===== src/rtl/deserializer.sv =====
`default_nettype none
// ============================================================================
//  Module      : deserializer
//  Description : Receive end of a 4-bit serial link. Rebuilds FLIT_W-bit
//                flits from NIBBLES nibbles (LSB nibble first), tags each
//                flit with the VC of its first nibble and queues it in a
//                small output FIFO drained through a valid/ready handshake.
//                The serial side cannot be stalled, so a completed flit
//                that finds the FIFO full (and no pop in the same cycle) is
//                dropped and overflow pulses for one cycle.
//  Optional    : define DESER_VC_CHECK_EN to abort a partial flit when the
//                VC changes mid-flit (vc_err pulses, the offending nibble
//                restarts assembly). Undefined: vc_err is tied to 0.
//  Ports       : clk, rst         clock / synchronous active-high reset
//                data_in[3:0]     serial nibble
//                valid_in         data_in / vc_in valid
//                vc_in[1:0]       VC of the current nibble
//                flit_out         head-of-FIFO flit (holds last value when empty)
//                flit_vc[1:0]     head-of-FIFO VC
//                flit_valid       FIFO non-empty
//                flit_ready       consumer accepts the head
//                fifo_count       occupied FIFO entries
//                overflow         1-cycle pulse: completed flit dropped
//                vc_err           1-cycle pulse: VC changed mid-flit
//  Revision    : 1.0  initial release
// ============================================================================
module deserializer #(
  parameter int FLIT_W     = 64,
  parameter int NIBBLES    = 16,
  parameter int FIFO_DEPTH = 2,
  parameter int CNT_W      = 2
) (
  input  logic              clk,
  input  logic              rst,
  input  logic [3:0]        data_in,
  input  logic              valid_in,
  input  logic [1:0]        vc_in,
  output logic [FLIT_W-1:0] flit_out,
  output logic [1:0]        flit_vc,
  output logic              flit_valid,
  input  logic              flit_ready,
  output logic [CNT_W-1:0]  fifo_count,
  output logic              overflow,
  output logic              vc_err
);

  localparam int IDX_W = (NIBBLES > 1) ? $clog2(NIBBLES) : 1;
  localparam int PTR_W = (FIFO_DEPTH > 1) ? $clog2(FIFO_DEPTH) : 1;
  localparam logic [IDX_W-1:0] C_LAST_IDX = IDX_W'(NIBBLES - 1);
  localparam logic [PTR_W-1:0] C_LAST_PTR = PTR_W'(FIFO_DEPTH - 1);
  localparam logic [CNT_W-1:0] C_DEPTH    = CNT_W'(FIFO_DEPTH);

  // ---------------------------------------------------------------- assembly
  // Only the first NIBBLES-1 nibbles are buffered; the last one is taken
  // straight from data_in when the flit completes.
  logic [IDX_W-1:0]    idx_q, idx_d;
  logic [FLIT_W-5:0]   buf_q, buf_d;
  logic [1:0]          vc_q, vc_d;
  logic                w_abort;
  logic                w_complete;
  logic [FLIT_W-1:0]   w_flit;

`ifdef DESER_VC_CHECK_EN
  assign w_abort = valid_in && (idx_q != '0) && (vc_in != vc_q);
`else
  assign w_abort = 1'b0;
`endif

  assign w_flit = {data_in, buf_q};

  always_comb begin
    idx_d      = idx_q;
    buf_d      = buf_q;
    vc_d       = vc_q;
    w_complete = 1'b0;
    if (valid_in) begin
      if (w_abort) begin
        // Offending nibble becomes nibble 0 of a fresh flit on its own VC.
        buf_d[3:0] = data_in;
        vc_d       = vc_in;
        idx_d      = IDX_W'(1);
      end else begin
        for (int i = 0; i < NIBBLES - 1; i++) begin
          if (idx_q == IDX_W'(i)) begin
            buf_d[i*4 +: 4] = data_in;
          end
        end
        if (idx_q == '0) begin
          vc_d = vc_in;
        end
        if (idx_q == C_LAST_IDX) begin
          idx_d      = '0;
          w_complete = 1'b1;
        end else begin
          idx_d = idx_q + 1'b1;
        end
      end
    end
  end

  always_ff @(posedge clk) begin
    if (rst) begin
      idx_q <= '0;
      buf_q <= '0;
      vc_q  <= '0;
    end else begin
      idx_q <= idx_d;
      buf_q <= buf_d;
      vc_q  <= vc_d;
    end
  end

  // -------------------------------------------------------------------- FIFO
  logic [FLIT_W-1:0] mem_q   [FIFO_DEPTH];
  logic [1:0]        memvc_q [FIFO_DEPTH];
  logic [PTR_W-1:0]  rd_q, rd_d, wr_q, wr_d;
  logic [CNT_W-1:0]  count_q, count_d;
  logic [FLIT_W-1:0] head_q, head_d;
  logic [1:0]        headvc_q, headvc_d;
  logic              overflow_q, overflow_d;
  logic              w_pop;
  logic              w_push;

  function automatic logic [PTR_W-1:0] ptr_inc(input logic [PTR_W-1:0] p);
    return (p == C_LAST_PTR) ? '0 : p + 1'b1;
  endfunction

  assign w_pop  = (count_q != '0) && flit_ready;
  // A pop in the same cycle frees a slot, so a full FIFO still accepts.
  assign w_push = w_complete && ((count_q != C_DEPTH) || w_pop);

  always_comb begin
    overflow_d = w_complete && !w_push;
    rd_d       = w_pop  ? ptr_inc(rd_q) : rd_q;
    wr_d       = w_push ? ptr_inc(wr_q) : wr_q;
    count_d    = count_q;
    if (w_push && !w_pop) begin
      count_d = count_q + 1'b1;
    end else if (w_pop && !w_push) begin
      count_d = count_q - 1'b1;
    end
    // Registered head view: the next head is either the flit being written
    // into the slot the read pointer will point at, or existing storage.
    // When the FIFO goes empty the last head value is held.
    head_d   = head_q;
    headvc_d = headvc_q;
    if (count_d != '0) begin
      if (w_push && (wr_q == rd_d)) begin
        head_d   = w_flit;
        headvc_d = vc_q;
      end else begin
        head_d   = mem_q[rd_d];
        headvc_d = memvc_q[rd_d];
      end
    end
  end

  always_ff @(posedge clk) begin
    if (w_push) begin
      mem_q[wr_q]   <= w_flit;
      memvc_q[wr_q] <= vc_q;
    end
  end

  always_ff @(posedge clk) begin
    if (rst) begin
      rd_q       <= '0;
      wr_q       <= '0;
      count_q    <= '0;
      head_q     <= '0;
      headvc_q   <= '0;
      overflow_q <= 1'b0;
    end else begin
      rd_q       <= rd_d;
      wr_q       <= wr_d;
      count_q    <= count_d;
      head_q     <= head_d;
      headvc_q   <= headvc_d;
      overflow_q <= overflow_d;
    end
  end

  assign flit_out   = head_q;
  assign flit_vc    = headvc_q;
  assign flit_valid = (count_q != '0);
  assign fifo_count = count_q;
  assign overflow   = overflow_q;

`ifdef DESER_VC_CHECK_EN
  logic vc_err_q;
  always_ff @(posedge clk) begin
    if (rst) begin
      vc_err_q <= 1'b0;
    end else begin
      vc_err_q <= w_abort;
    end
  end
  assign vc_err = vc_err_q;
`else
  assign vc_err = 1'b0;
`endif

endmodule
`default_nettype wire


===== config.mk =====
export PLATFORM = ihp-sg13g2
export DESIGN_NAME = deserializer
export DESIGN_NICKNAME = d
export VERILOG_FILES = /design/src/rtl/deserializer.sv
export SDC_FILE = /design/constraint.sdc
export NUM_CORES = 1
export LEC_CHECK = 0
export BUFFER_PORTS_ARGS = -buffer_cell sg13g2_buf_1
export CORE_MARGIN = 20
export CORE_UTILIZATION = 49
export DETAILED_ROUTE_END_ITERATION = 10
export PLACE_DENSITY = 0.68
export SKIP_CTS_REPAIR_TIMING = 1
export SLEW_MARGIN = 20
export SYNTH_ARGS = -nofsm -noshare
export SYNTH_HDL_FRONTEND = slang
export SYNTH_SLANG_ARGS = --single-unit

===== constraint.sdc =====
create_clock -name clk -period 3.13 [get_ports clk]
set_input_delay 0.1565 -clock clk [delete_from_list [all_inputs] [get_ports clk]]
set_output_delay 0.1565 -clock clk [all_outputs]
set_load 0.02 [all_outputs]

==> results of run 1 <==
## critical path, stage by stage, from the launching register on
cell and delay, ps:
sg13g2_dfrbpq_1 250, sg13g2_buf_1 210, sg13g2_nand3_1 340, sg13g2_nor2_1 460, sg13g2_buf_1 250, sg13g2_buf_4 150, sg13g2_buf_1 160, sg13g2_a221oi_1 120
sg13g2_o21ai_1 110
## layer usage
metal,up-vias,routed length [um],track usage
Metal1,4736,-,-
Metal2,4018,21700,0.203
Metal3,100,18600,0.136
Metal4,0,648,0.000332
Metal5,-,0,0
## cells by family after synthesis
family                    after synthesis  share of synthesized area
AOI/OAI and AO/OA                     276                      0.125
xor gates and xnor gates                9                    0.00570
buffers and inverters                 168                     0.0689
DFF                                   269                      0.575
muxes                                 146                      0.116
other                                   2                   0.000633
and+or+nand+nor                       282                      0.110
## flip-flops by register name, indices dropped and copies added, names as in the netlist
register / cells
buf_q: 60
fifo_count: 2
flit_out: 64
flit_vc: 2
idx_q: 4
mem_q: 128
memvc_q: 4
overflow: 1
rd_q: 1
vc_q: 2
wr_q: 1
## layout make-up
cell class / instances / area (sq um) / share of cell area
Timing Repair Buffer: 199 / 1470 / 0.0539
Multi-Input combinational cell: 713 / 8160 / 0.300
Sequential cell: 269 / 13200 / 0.485
Clock buffer: 50 / 2050 / 0.0754
Tie cell: 270 / 1960 / 0.0721
Inverter: 69 / 376 / 0.0138
## power groups by stage
| stage | Sequential, W | Clock, W | Combinational, W |
|---|---|---|---|
| final | 0.00468 | 0.00312 | 0.000112 |
| after global routing | 0.00468 | 0.00326 | 0.000129 |
| after CTS | 0.00468 | 0.00314 | 0.000107 |
| after detailed placement | 0.00472 | 0 | 0.000106 |
| after global placement | 0.00472 | 0 | 0.000105 |
| after floorplan | 0.00472 | 0 | 0.0000856 |
## cells in the final DEF, fill, tap and decap left out
cell type and n:
sg13g2_tielo 1, sg13g2_buf_4 1, sg13g2_o21ai_1 143, sg13g2_nand3b_1 3, sg13g2_nor3_2 10, sg13g2_buf_8 10, sg13g2_nand2_2 1, sg13g2_xnor2_1 4
sg13g2_a21o_1 8, sg13g2_or2_1 59, sg13g2_inv_1 69, sg13g2_buf_1 190, sg13g2_tiehi 269, sg13g2_and3_2 1, sg13g2_a221oi_1 60, sg13g2_dfrbpq_1 269
sg13g2_mux2_1 143, sg13g2_nor4_2 2, sg13g2_mux2_2 3, sg13g2_and2_1 60, sg13g2_nand2_1 72, sg13g2_nor4_1 3, sg13g2_nand3_1 2, sg13g2_a21oi_1 65
sg13g2_buf_16 40, sg13g2_nand2b_1 47, sg13g2_xor2_1 5, sg13g2_nor2_1 21, sg13g2_buf_2 8, sg13g2_or2_2 1
## per-stage QoR
stage | cell area [sq um] | utilization | hold WS [ps] | setup WS (ps)
final | 27200 | 0.595 | 39.5 | 932
after global routing | 27200 | 0.595 | 17.8 | 703
after floorplan | 24900 | - | 262 | 1730
after global placement | 25100 | 0.550 | 308 | 1020
after detailed placement | 25100 | 0.550 | 308 | 926
after CTS | 27200 | 0.595 | 14.3 | 921
## worst paths after layout
path | from | to | slack (ps)
hold / removal | vc_in[1] | vc_q[1]$_SDFFE_PP0P_ | 40
setup / recovery | idx_q[2]$_SDFFE_PP0P_ | flit_out[11]$_SDFFE_PP0P_ | 930
hold reg to reg | mem_q[1][35]$_DFFE_PP_ | mem_q[1][35]$_DFFE_PP_ | 310
setup reg to reg | idx_q[2]$_SDFFE_PP0P_ | flit_out[11]$_SDFFE_PP0P_ | 930
==> impl_summary.log, run 1 <==
INFO  metric yosys_warnings = 1
INFO  metric final_nets = 1575
INFO  metric layout-area-overhead-vs-synth = 18.6%
INFO  metric io_pins = 81
INFO  metric dr_total_vias = 8854
INFO  metric switching_component_of_the_power = 0.00113 W
INFO  metric worstRegToRegCells = 8
INFO  metric cts-buffers-inserted = 43
INFO  metric postSynthCellCount = 1152
INFO  metric placement_rows = 56
INFO  metric yosysSeqAreaShare = 0.575
INFO  metric tapCellCount = 0
INFO  metric min_path_type = input pin to register
INFO  metric place_congestion = 0.487
INFO  metric drcViolationCount = 0
INFO  metric report.power.total = 0.00791 W
INFO  metric synth.top_cell.area_share = 0.575
INFO  metric fp.dieH = 256 um
INFO  metric number_of_nets_with_antenna_violations_after_routing = 0
INFO  metric internal-power = 0.00678 W
INFO  metric diodes = 0
INFO  metric post-route-period-util = 0.702
INFO  metric dieWidth = 256 um
INFO  metric synth_area = 22900 sq um
INFO  metric clock_power_share = 0.394
INFO  metric detail_route.wl_per_cell = 26.1 um
INFO  metric numClockSinks = 269
INFO  metric final_hpwl_dp = 31.2 mm
INFO  metric min_period = 2200 ps
INFO  metric detail_route.wirelength = 41.0 mm
INFO  metric worst-path-max-fanout = 8
INFO  metric comb_power_share = 0.014
INFO  metric peak_supply_drop = 0.0327 V
INFO  metric cp_data_arrival_time = 2370 ps
INFO  metric fill_cells = 2381
INFO  metric final_max_slew_viol_count = 0
INFO  metric synthFlopType = sg13g2_dfrbpq_1
INFO  metric master_cell_of_the_clock_root_buffer = sg13g2_buf_8
INFO  metric min_path_cells = 3
INFO  metric drt_pass_1_iters = 4
INFO  metric routed_vias_inst = 5.64
INFO  metric placed_cells = 1520
INFO  metric die-area = 65700 sq um
INFO  metric max_clock_skew = 11.6 ps
INFO  metric synth_most_common_cell = sg13g2_dfrbpq_1
INFO  metric setup_violations = 0
INFO  metric port-buffer-count = 79
INFO  metric rsz0062_at_grt = no
INFO  metric worst-slew-pin-transition = 584 ps
INFO  metric pins_over_their_fanout_limit = 0
INFO  metric drive_above_1_share = 0.0490
INFO  metric final-hold-violation-count = 0
INFO  metric clock_tree_from_tritoncts = done
INFO  metric initial_antenna_violation_count = 0
INFO  metric cp.required = 3300 ps
INFO  metric grt_max_degree = 9
INFO  metric core_area = 45700 sq um
INFO  metric initial_util = 0.501
INFO  metric track_usage = 0.0831
INFO  metric synthTopCellsByArea = sg13g2_dfrbpq_1 (57%), sg13g2_mux2_1 (11%), sg13g2_o21ai_1 (5.7%)
INFO  metric cts_htree_levels = 3
INFO  metric synth.top_cells.by_count = sg13g2_dfrbpq_1 (269), sg13g2_mux2_1 (143), sg13g2_o21ai_1 (143)
INFO  metric power_density = 291 nW/um^2
INFO  metric number_of_global_route_vias_before_repair = 9367
INFO  metric path_clk_slew = 30 ps
INFO  metric static-leakage-power = 1300 nW
INFO  metric stdcell_count = 1570
INFO  metric max_freq = 0.455 GHz
INFO  metric postSynthRegisterBits = 269
INFO  metric p_sw_frac = 0.143
INFO  metric grt_overflow = 0
INFO  metric syn-mean-instance-area = 19.9 sq um
INFO  metric setup.worst_path.end_class = register
INFO  metric outcome = completed
INFO  metric max_slew_margin = 0.767
INFO  metric finalSetupTns = 0 ps
INFO  metric yosysTopAreaCell = sg13g2_dfrbpq_1
INFO  metric clk_latency = 310 ps
INFO  metric critPathLaunchType = register
INFO  metric timing.setup.critical_path_class = register to register
INFO  metric clock_path_buffers = 3
INFO  metric maxCapViolations = 0
INFO  metric p_seq_frac = 0.592
INFO  metric synth.distinct_cells = 30
INFO  metric grt_pass1_wl = 64.5 mm
INFO  metric detail_route.iter0.violations = 448
Power figures use the tool's default switching activity.
==> run 2: changes to the inputs <==
PLACE_DENSITY = 0.71   (was 0.68)
clock period = 1.8 ns   (was 3.13 ns; I/O delays follow)
==> impl_summary.log, run 2 (synthesis results as in run 1) <==
INFO  metric worst-slew-pin-transition = 506 ps (-78.1 ps)
INFO  metric diodes = 0 (unchanged)
INFO  metric io_pins = 81 (unchanged)
INFO  metric min_period = 1600 ps (-597 ps)
INFO  metric port-buffer-count = 79 (unchanged)
INFO  metric drive_above_1_share = 0.0597 (+0.0106)
INFO  metric cp.required = 1980 ps (-1320 ps)
INFO  metric grt_overflow = 0 (unchanged)
INFO  metric place_congestion = 0.486 (-0.29%)
INFO  metric top_register = mem_q
INFO  metric detail_route.iter0.violations = 334 (-25%)
INFO  metric peak_supply_drop = 0.00949 V (-71%)
INFO  metric number_of_nets_with_antenna_violations_after_routing = 0 (unchanged)
INFO  metric outcome = completed
INFO  metric cts-buffers-inserted = 43 (unchanged)
INFO  metric core_area = 45700 sq um (unchanged)
INFO  metric flip_flop_count_of_the_largest_register_after_layout = 128 (unchanged)
INFO  metric placed_cells = 1540 (+1.3%)
INFO  metric metal3WireLength = 18.2 mm (-2.5%)
INFO  metric placement_rows = 56 (unchanged)
INFO  metric final-hold-violation-count = 0 (unchanged)
INFO  metric initial_antenna_violation_count = 0 (unchanged)
INFO  metric maxCapViolations = 0 (unchanged)
INFO  metric fill_cells = 2317 (-2.7%)
INFO  metric timing.final.ws_setup = 199 ps (-733 ps)
INFO  metric post-route-period-util = 0.890 (+0.187)
INFO  metric numClockSinks = 269 (unchanged)
INFO  metric worst-path-max-fanout = 8 (unchanged)
INFO  metric final_hpwl_dp = 31.3 mm (+0.41%)
INFO  metric stdcell_count = 1592 (+1.4%)
INFO  metric cts_htree_levels = 3 (unchanged)
INFO  metric timing.setup.critical_path_class = register to register
INFO  metric max_slew_margin = 0.798 (+0.0311)
INFO  metric routed_vias_inst = 5.55 (-1.6%)
INFO  metric final_nets = 1597 (+1.4%)
INFO  metric clock_tree_from_tritoncts = done
INFO  metric max_freq = 0.624 GHz (+37%)
INFO  metric setup_violations = 0 (unchanged)
INFO  metric tapCellCount = 0 (unchanged)
INFO  metric setup.worst_path.end_class = register
INFO  metric initial_util = 0.501 (unchanged)
INFO  metric detail_route.wl_per_cell = 25.9 um (-0.79%)
INFO  metric die-area = 65700 sq um (unchanged)
INFO  metric power_density = 499 nW/um^2 (+71%)
INFO  metric wl_metal4 = 1.06 mm (+64%)
INFO  metric layout-area-overhead-vs-synth = 20.1%
INFO  metric detail_route.wirelength = 41.2 mm (+0.60%)
INFO  metric final_max_slew_viol_count = 0 (unchanged)
INFO  metric dr_total_vias = 8832 (-0.25%)
INFO  metric master_cell_of_the_clock_root_buffer = sg13g2_buf_8
INFO  metric clk_latency = 310 ps (about the same)
INFO  metric cp_data_arrival_time = 1780 ps (-590 ps)
INFO  metric path_clk_slew = 20 ps (about the same)
INFO  metric rsz0062_at_grt = no
INFO  metric clock_path_buffers = 3 (unchanged)
INFO  metric max_clock_skew = 10.7 ps (-0.949 ps)
INFO  metric grt_max_degree = 9 (unchanged)
INFO  metric fp.dieH = 256 um (unchanged)
INFO  metric static-leakage-power = 1290 nW (-0.69%)
INFO  metric critPathLaunchType = register
INFO  metric final_cell_mix = sg13g2_dfrbpq_1 (269), sg13g2_tiehi (269), sg13g2_buf_1 (192)
INFO  metric min_path_type = input pin to register
INFO  metric pre_cts_ws = 216 ps (-710 ps)
INFO  metric dieWidth = 256 um (unchanged)
INFO  metric drt_pass_1_iters = 5 (+1)
INFO  metric detail_route.wirelength.metal2 = 22.0 mm (+1.4%)
INFO  metric drcViolationCount = 0 (unchanged)
INFO  metric pins_over_their_fanout_limit = 0 (unchanged)
INFO  metric track_usage = 0.0829 (-0.000161)
INFO  metric grt_pass1_wl = 64.1 mm (-0.55%)
INFO  metric number_of_global_route_vias_before_repair = 9347 (-0.21%)
INFO  metric finalSetupTns = 0 ps (unchanged)
## run 2: changes by cell type in the layout (fill, tap and decap cells not counted)
cell and change:
sg13g2_buf_1 +2, sg13g2_buf_2 +8, sg13g2_buf_4 +1, sg13g2_buf_8 +9, sg13g2_dlygate4sd3_1 +2
## run 2: layout make-up
class	count	area [sq um]	share of cell area
tie cells	270	1960	0.0712
flip-flops and latches	269	13200	0.479
inverters	69	376	0.0136
repair buffers	221	1810	0.0658
clock buffers	50	2050	0.0745
multi-input cells	713	8160	0.296
## run 2: metal layers
metal,GRT usage,vias to the layer above,share of wire
Metal1,-,4781,-
Metal5,0,-,0
Metal3,0.134,149,0.44
Metal4,0.00153,0,0.026
Metal2,0.203,3902,0.53
## run 2: metrics by stage
step                hold WS, ps   util  power [W]  instance area, sq um
floorplan                   196      -    0.00835                 24900
global placement            260  0.557    0.00840                 25400
detailed placement          265  0.557    0.00840                 25400
CTS                       -73.3  0.601     0.0138                 27500
global route               40.4  0.602     0.0140                 27500
finish                     47.3  0.602     0.0137                 27500
## run 2: power breakdown
part | total [W] | internal [W] | switching [W]
Combinational | 0.000201 | 0.0000427 | 0.000158
Sequential | 0.00815 | 0.00813 | 0.0000190
Clock | 0.00539 | 0.00362 | 0.00177
Total | 0.0137 | 0.0118 | 0.00195
## run 2: final timing paths
check | cells after the start | end | startpoint | slack [ps]
min reg2reg | 1 | mem_q[1][19]$_DFFE_PP_ | mem_q[1][19]$_DFFE_PP_ | 310
min | 3 | buf_q[12]$_SDFFE_PP0P_ | data_in[0] | 50
max | 6 | mem_q[0][37]$_DFFE_PP_ | idx_q[0]$_SDFFE_PP0P_ | 200
max reg2reg | 6 | mem_q[0][37]$_DFFE_PP_ | idx_q[0]$_SDFFE_PP0P_ | 200
## run 2: critical path, stage by stage, from the launching register on
cell	delay [ps]
sg13g2_dfrbpq_1	270
sg13g2_and3_2	200
sg13g2_nand2_1	150
sg13g2_nor3_2	190
sg13g2_buf_2	200
sg13g2_buf_1	250
sg13g2_mux2_1	210
==> run 3: changes to the inputs <==
RECOVER_POWER = 100   (was not set)
==> impl_summary.log, run 3 (synthesis results as in run 1) <==
INFO  metric outcome = completed
INFO  metric flip_flop_count_of_the_largest_register_after_layout = 128 (unchanged)
INFO  metric routed_vias_inst = 5.54 (about the same)
INFO  metric timing.setup.critical_path_class = register to register
INFO  metric clock_path_buffers = 3 (unchanged)
INFO  metric path_clk_slew = 30 ps (about the same)
INFO  metric beginning_of_the_worst_register_to_register_path = idx_q[0]$_SDFFE_PP0P_
INFO  metric timing.final.ws_setup = 180 ps (-18.6 ps)
INFO  metric drive_above_1_share = 0.0496 (-0.0101)
INFO  metric internal-power = 0.0118 W (about the same)
INFO  metric power_density = 500 nW/um^2 (+0.24%)
INFO  metric port-buffer-count = 79 (unchanged)
INFO  metric worst-path-max-fanout = 8 (unchanged)
INFO  metric p_sw_frac = 0.142 (-0.000164)
INFO  metric clock_power_share = 0.393 (about the same)
INFO  metric utilization = 0.601 (-0.00155)
INFO  metric cp.required = 1980 ps (about the same)
INFO  metric drt_pass_1_iters = 4 (-1)
INFO  metric pre_cts_ws = 216 ps (unchanged)
INFO  metric final_cell_mix = sg13g2_dfrbpq_1 (269), sg13g2_tiehi (269), sg13g2_buf_1 (199)
INFO  metric pins_over_their_fanout_limit = 0 (unchanged)
INFO  metric placement_rows = 56 (unchanged)
INFO  metric diodes = 0 (unchanged)
INFO  metric grt_overflow = 0 (unchanged)
INFO  metric drcViolationCount = 0 (unchanged)
INFO  metric max_freq = 0.617 GHz (-1.1%)
INFO  metric setup.worst_path.end_class = register
INFO  metric final_nets = 1597 (unchanged)
INFO  metric peak_supply_drop = 0.00951 V (+0.19%)
INFO  metric critPathLaunchType = register
INFO  metric clock_tree_from_tritoncts = done
INFO  metric grt_pass1_wl = 64.1 mm (unchanged)
INFO  metric clk_latency = 310 ps (about the same)
INFO  metric p_seq_frac = 0.593 (about the same)
INFO  metric place_congestion = 0.486 (unchanged)
INFO  metric fp.dieH = 256 um (unchanged)
INFO  metric io_pins = 81 (unchanged)
INFO  metric reg2reg_slack = 180 ps (-20 ps)
INFO  metric master_cell_of_the_clock_root_buffer = sg13g2_buf_8
INFO  metric maxCapViolations = 0 (unchanged)
INFO  metric hold_start = data_in[0]
INFO  metric number_of_global_route_vias_before_repair = 9347 (unchanged)
INFO  metric final-hold-violation-count = 0 (unchanged)
INFO  metric post-route-period-util = 0.900 (+0.0103)
INFO  metric grt_max_degree = 9 (unchanged)
INFO  metric core_area = 45700 sq um (unchanged)
INFO  metric finalSetupTns = 0 ps (unchanged)
INFO  metric dr_total_vias = 8825 (-0.079%)
INFO  metric numClockSinks = 269 (unchanged)
INFO  metric detail_route.wl_per_cell = 25.9 um (about the same)
INFO  metric min_path_type = input pin to register
INFO  metric worstRegToRegCells = 6 (unchanged)
INFO  metric max_slew_margin = 0.699 (-0.0993)
INFO  metric worst-slew-pin-transition = 755 ps (+249 ps)
INFO  metric stdcell_count = 1592 (unchanged)
INFO  metric min_period = 1620 ps (+18.6 ps)
INFO  metric initial_util = 0.501 (unchanged)
INFO  metric placed_cells = 1540 (unchanged)
INFO  metric min_path_cells = 3 (unchanged)
INFO  metric detail_route.iter0.violations = 311 (-6.9%)
INFO  metric setup_violations = 0 (unchanged)
INFO  metric die-area = 65700 sq um (unchanged)
INFO  metric cp_data_arrival_time = 1800 ps (+20 ps)
INFO  metric rsz0062_at_grt = no
INFO  metric max_clock_skew = 9.85 ps (-0.801 ps)
INFO  metric final_max_slew_viol_count = 0 (unchanged)
INFO  metric layout-area-overhead-vs-synth = 19.8%
INFO  metric top_register = mem_q
INFO  metric crit-reg2reg-capture = mem_q[0][9]$_DFFE_PP_
INFO  metric cts-buffers-inserted = 43 (unchanged)
INFO  metric timing.hold.worst_endpoint = buf_q[12]$_SDFFE_PP0P_
INFO  metric report.power.total = 0.0137 W (about the same)
INFO  metric comb_power_share = 0.015 (about the same)
INFO  metric cts_htree_levels = 3 (unchanged)
INFO  metric static-leakage-power = 1300 nW (+0.18%)
INFO  metric track_usage = 0.0829 (unchanged)
INFO  metric tapCellCount = 0 (unchanged)
INFO  metric dieWidth = 256 um (unchanged)
INFO  metric final_hpwl_dp = 31.3 mm (unchanged)
INFO  metric number_of_nets_with_antenna_violations_after_routing = 0 (unchanged)
INFO  metric detail_route.wirelength = 41.2 mm (about the same)
INFO  metric switching_component_of_the_power = 0.00194 W (-0.14%)
INFO  metric initial_antenna_violation_count = 0 (unchanged)
run 3: changes by cell type in the layout (fill, tap and decap cells not counted):
cell,change
sg13g2_and3_2,-1
sg13g2_buf_1,+7
sg13g2_nor3_1,+8
sg13g2_nor3_2,-8
sg13g2_and3_1,+1
sg13g2_buf_2,-7
run 3: critical path, stage by stage, from the launching register on:
cell and delay, ps:
sg13g2_dfrbpq_1 260, sg13g2_and3_1 190, sg13g2_nand2_1 160, sg13g2_nor3_2 190, sg13g2_buf_1 240, sg13g2_buf_1 250
sg13g2_mux2_1 220
run 3: power by group through the flow:
| stage | logic, W | clock network, W | registers, W |
|---|---|---|---|
| 3_5_place_dp | 0.000187 | 0 | 0.00821 |
| 5_1_grt | 0.000229 | 0.00566 | 0.00814 |
| 4_1_cts | 0.000188 | 0.00544 | 0.00814 |
| 6_report | 0.000199 | 0.00539 | 0.00814 |
| 2_1_floorplan | 0.000149 | 0 | 0.00820 |
| 3_3_place_gp | 0.000185 | 0 | 0.00821 |
run 3: layer usage:
layer,wire [um],track usage,part of all wire,vias to the layer above
Metal1,-,-,-,4784
Metal2,21900,0.203,0.53,3896
Metal5,0,0,0,-
Metal4,1030,0.00153,0.025,0
Metal3,18200,0.134,0.44,145
run 3: worst max path at each step:
stage / from / end / slack (ps) / cells after the start
after floorplan: fifo_count[0]$_SDFF_PP0_ / flit_out[56]$_SDFFE_PP0P_ / 400 / 7
after global placement: idx_q[0]$_SDFFE_PP0P_ / mem_q[0][22]$_DFFE_PP_ / 260 / 6
after detailed placement: valid_in / flit_out[33]$_SDFFE_PP0P_ / 220 / 8
after CTS: idx_q[0]$_SDFFE_PP0P_ / mem_q[0][22]$_DFFE_PP_ / 210 / 6
after global routing: fifo_count[1]$_SDFF_PP0_ / flit_out[26]$_SDFFE_PP0P_ / 60 / 8
final: idx_q[0]$_SDFFE_PP0P_ / mem_q[0][9]$_DFFE_PP_ / 180 / 6
run 3: area by class of cell:
| cell class | instances | area, sq um |
|---|---|---|
| fill | 2325 | 18300 |
| sequential | 269 | 13200 |
| multi-input combinational | 713 | 8100 |
| clock buffer | 50 | 2050 |
| tie | 270 | 1960 |
| timing repair buffer | 221 | 1800 |
| inverter | 69 | 376 |
run 3: metrics by stage:
step	cell area, sq um	hold WS [ps]
finish	27500	50.6
global placement	25400	260
CTS	27500	-73.3
floorplan	24900	196
global route	27500	41.4
detailed placement	25400	265
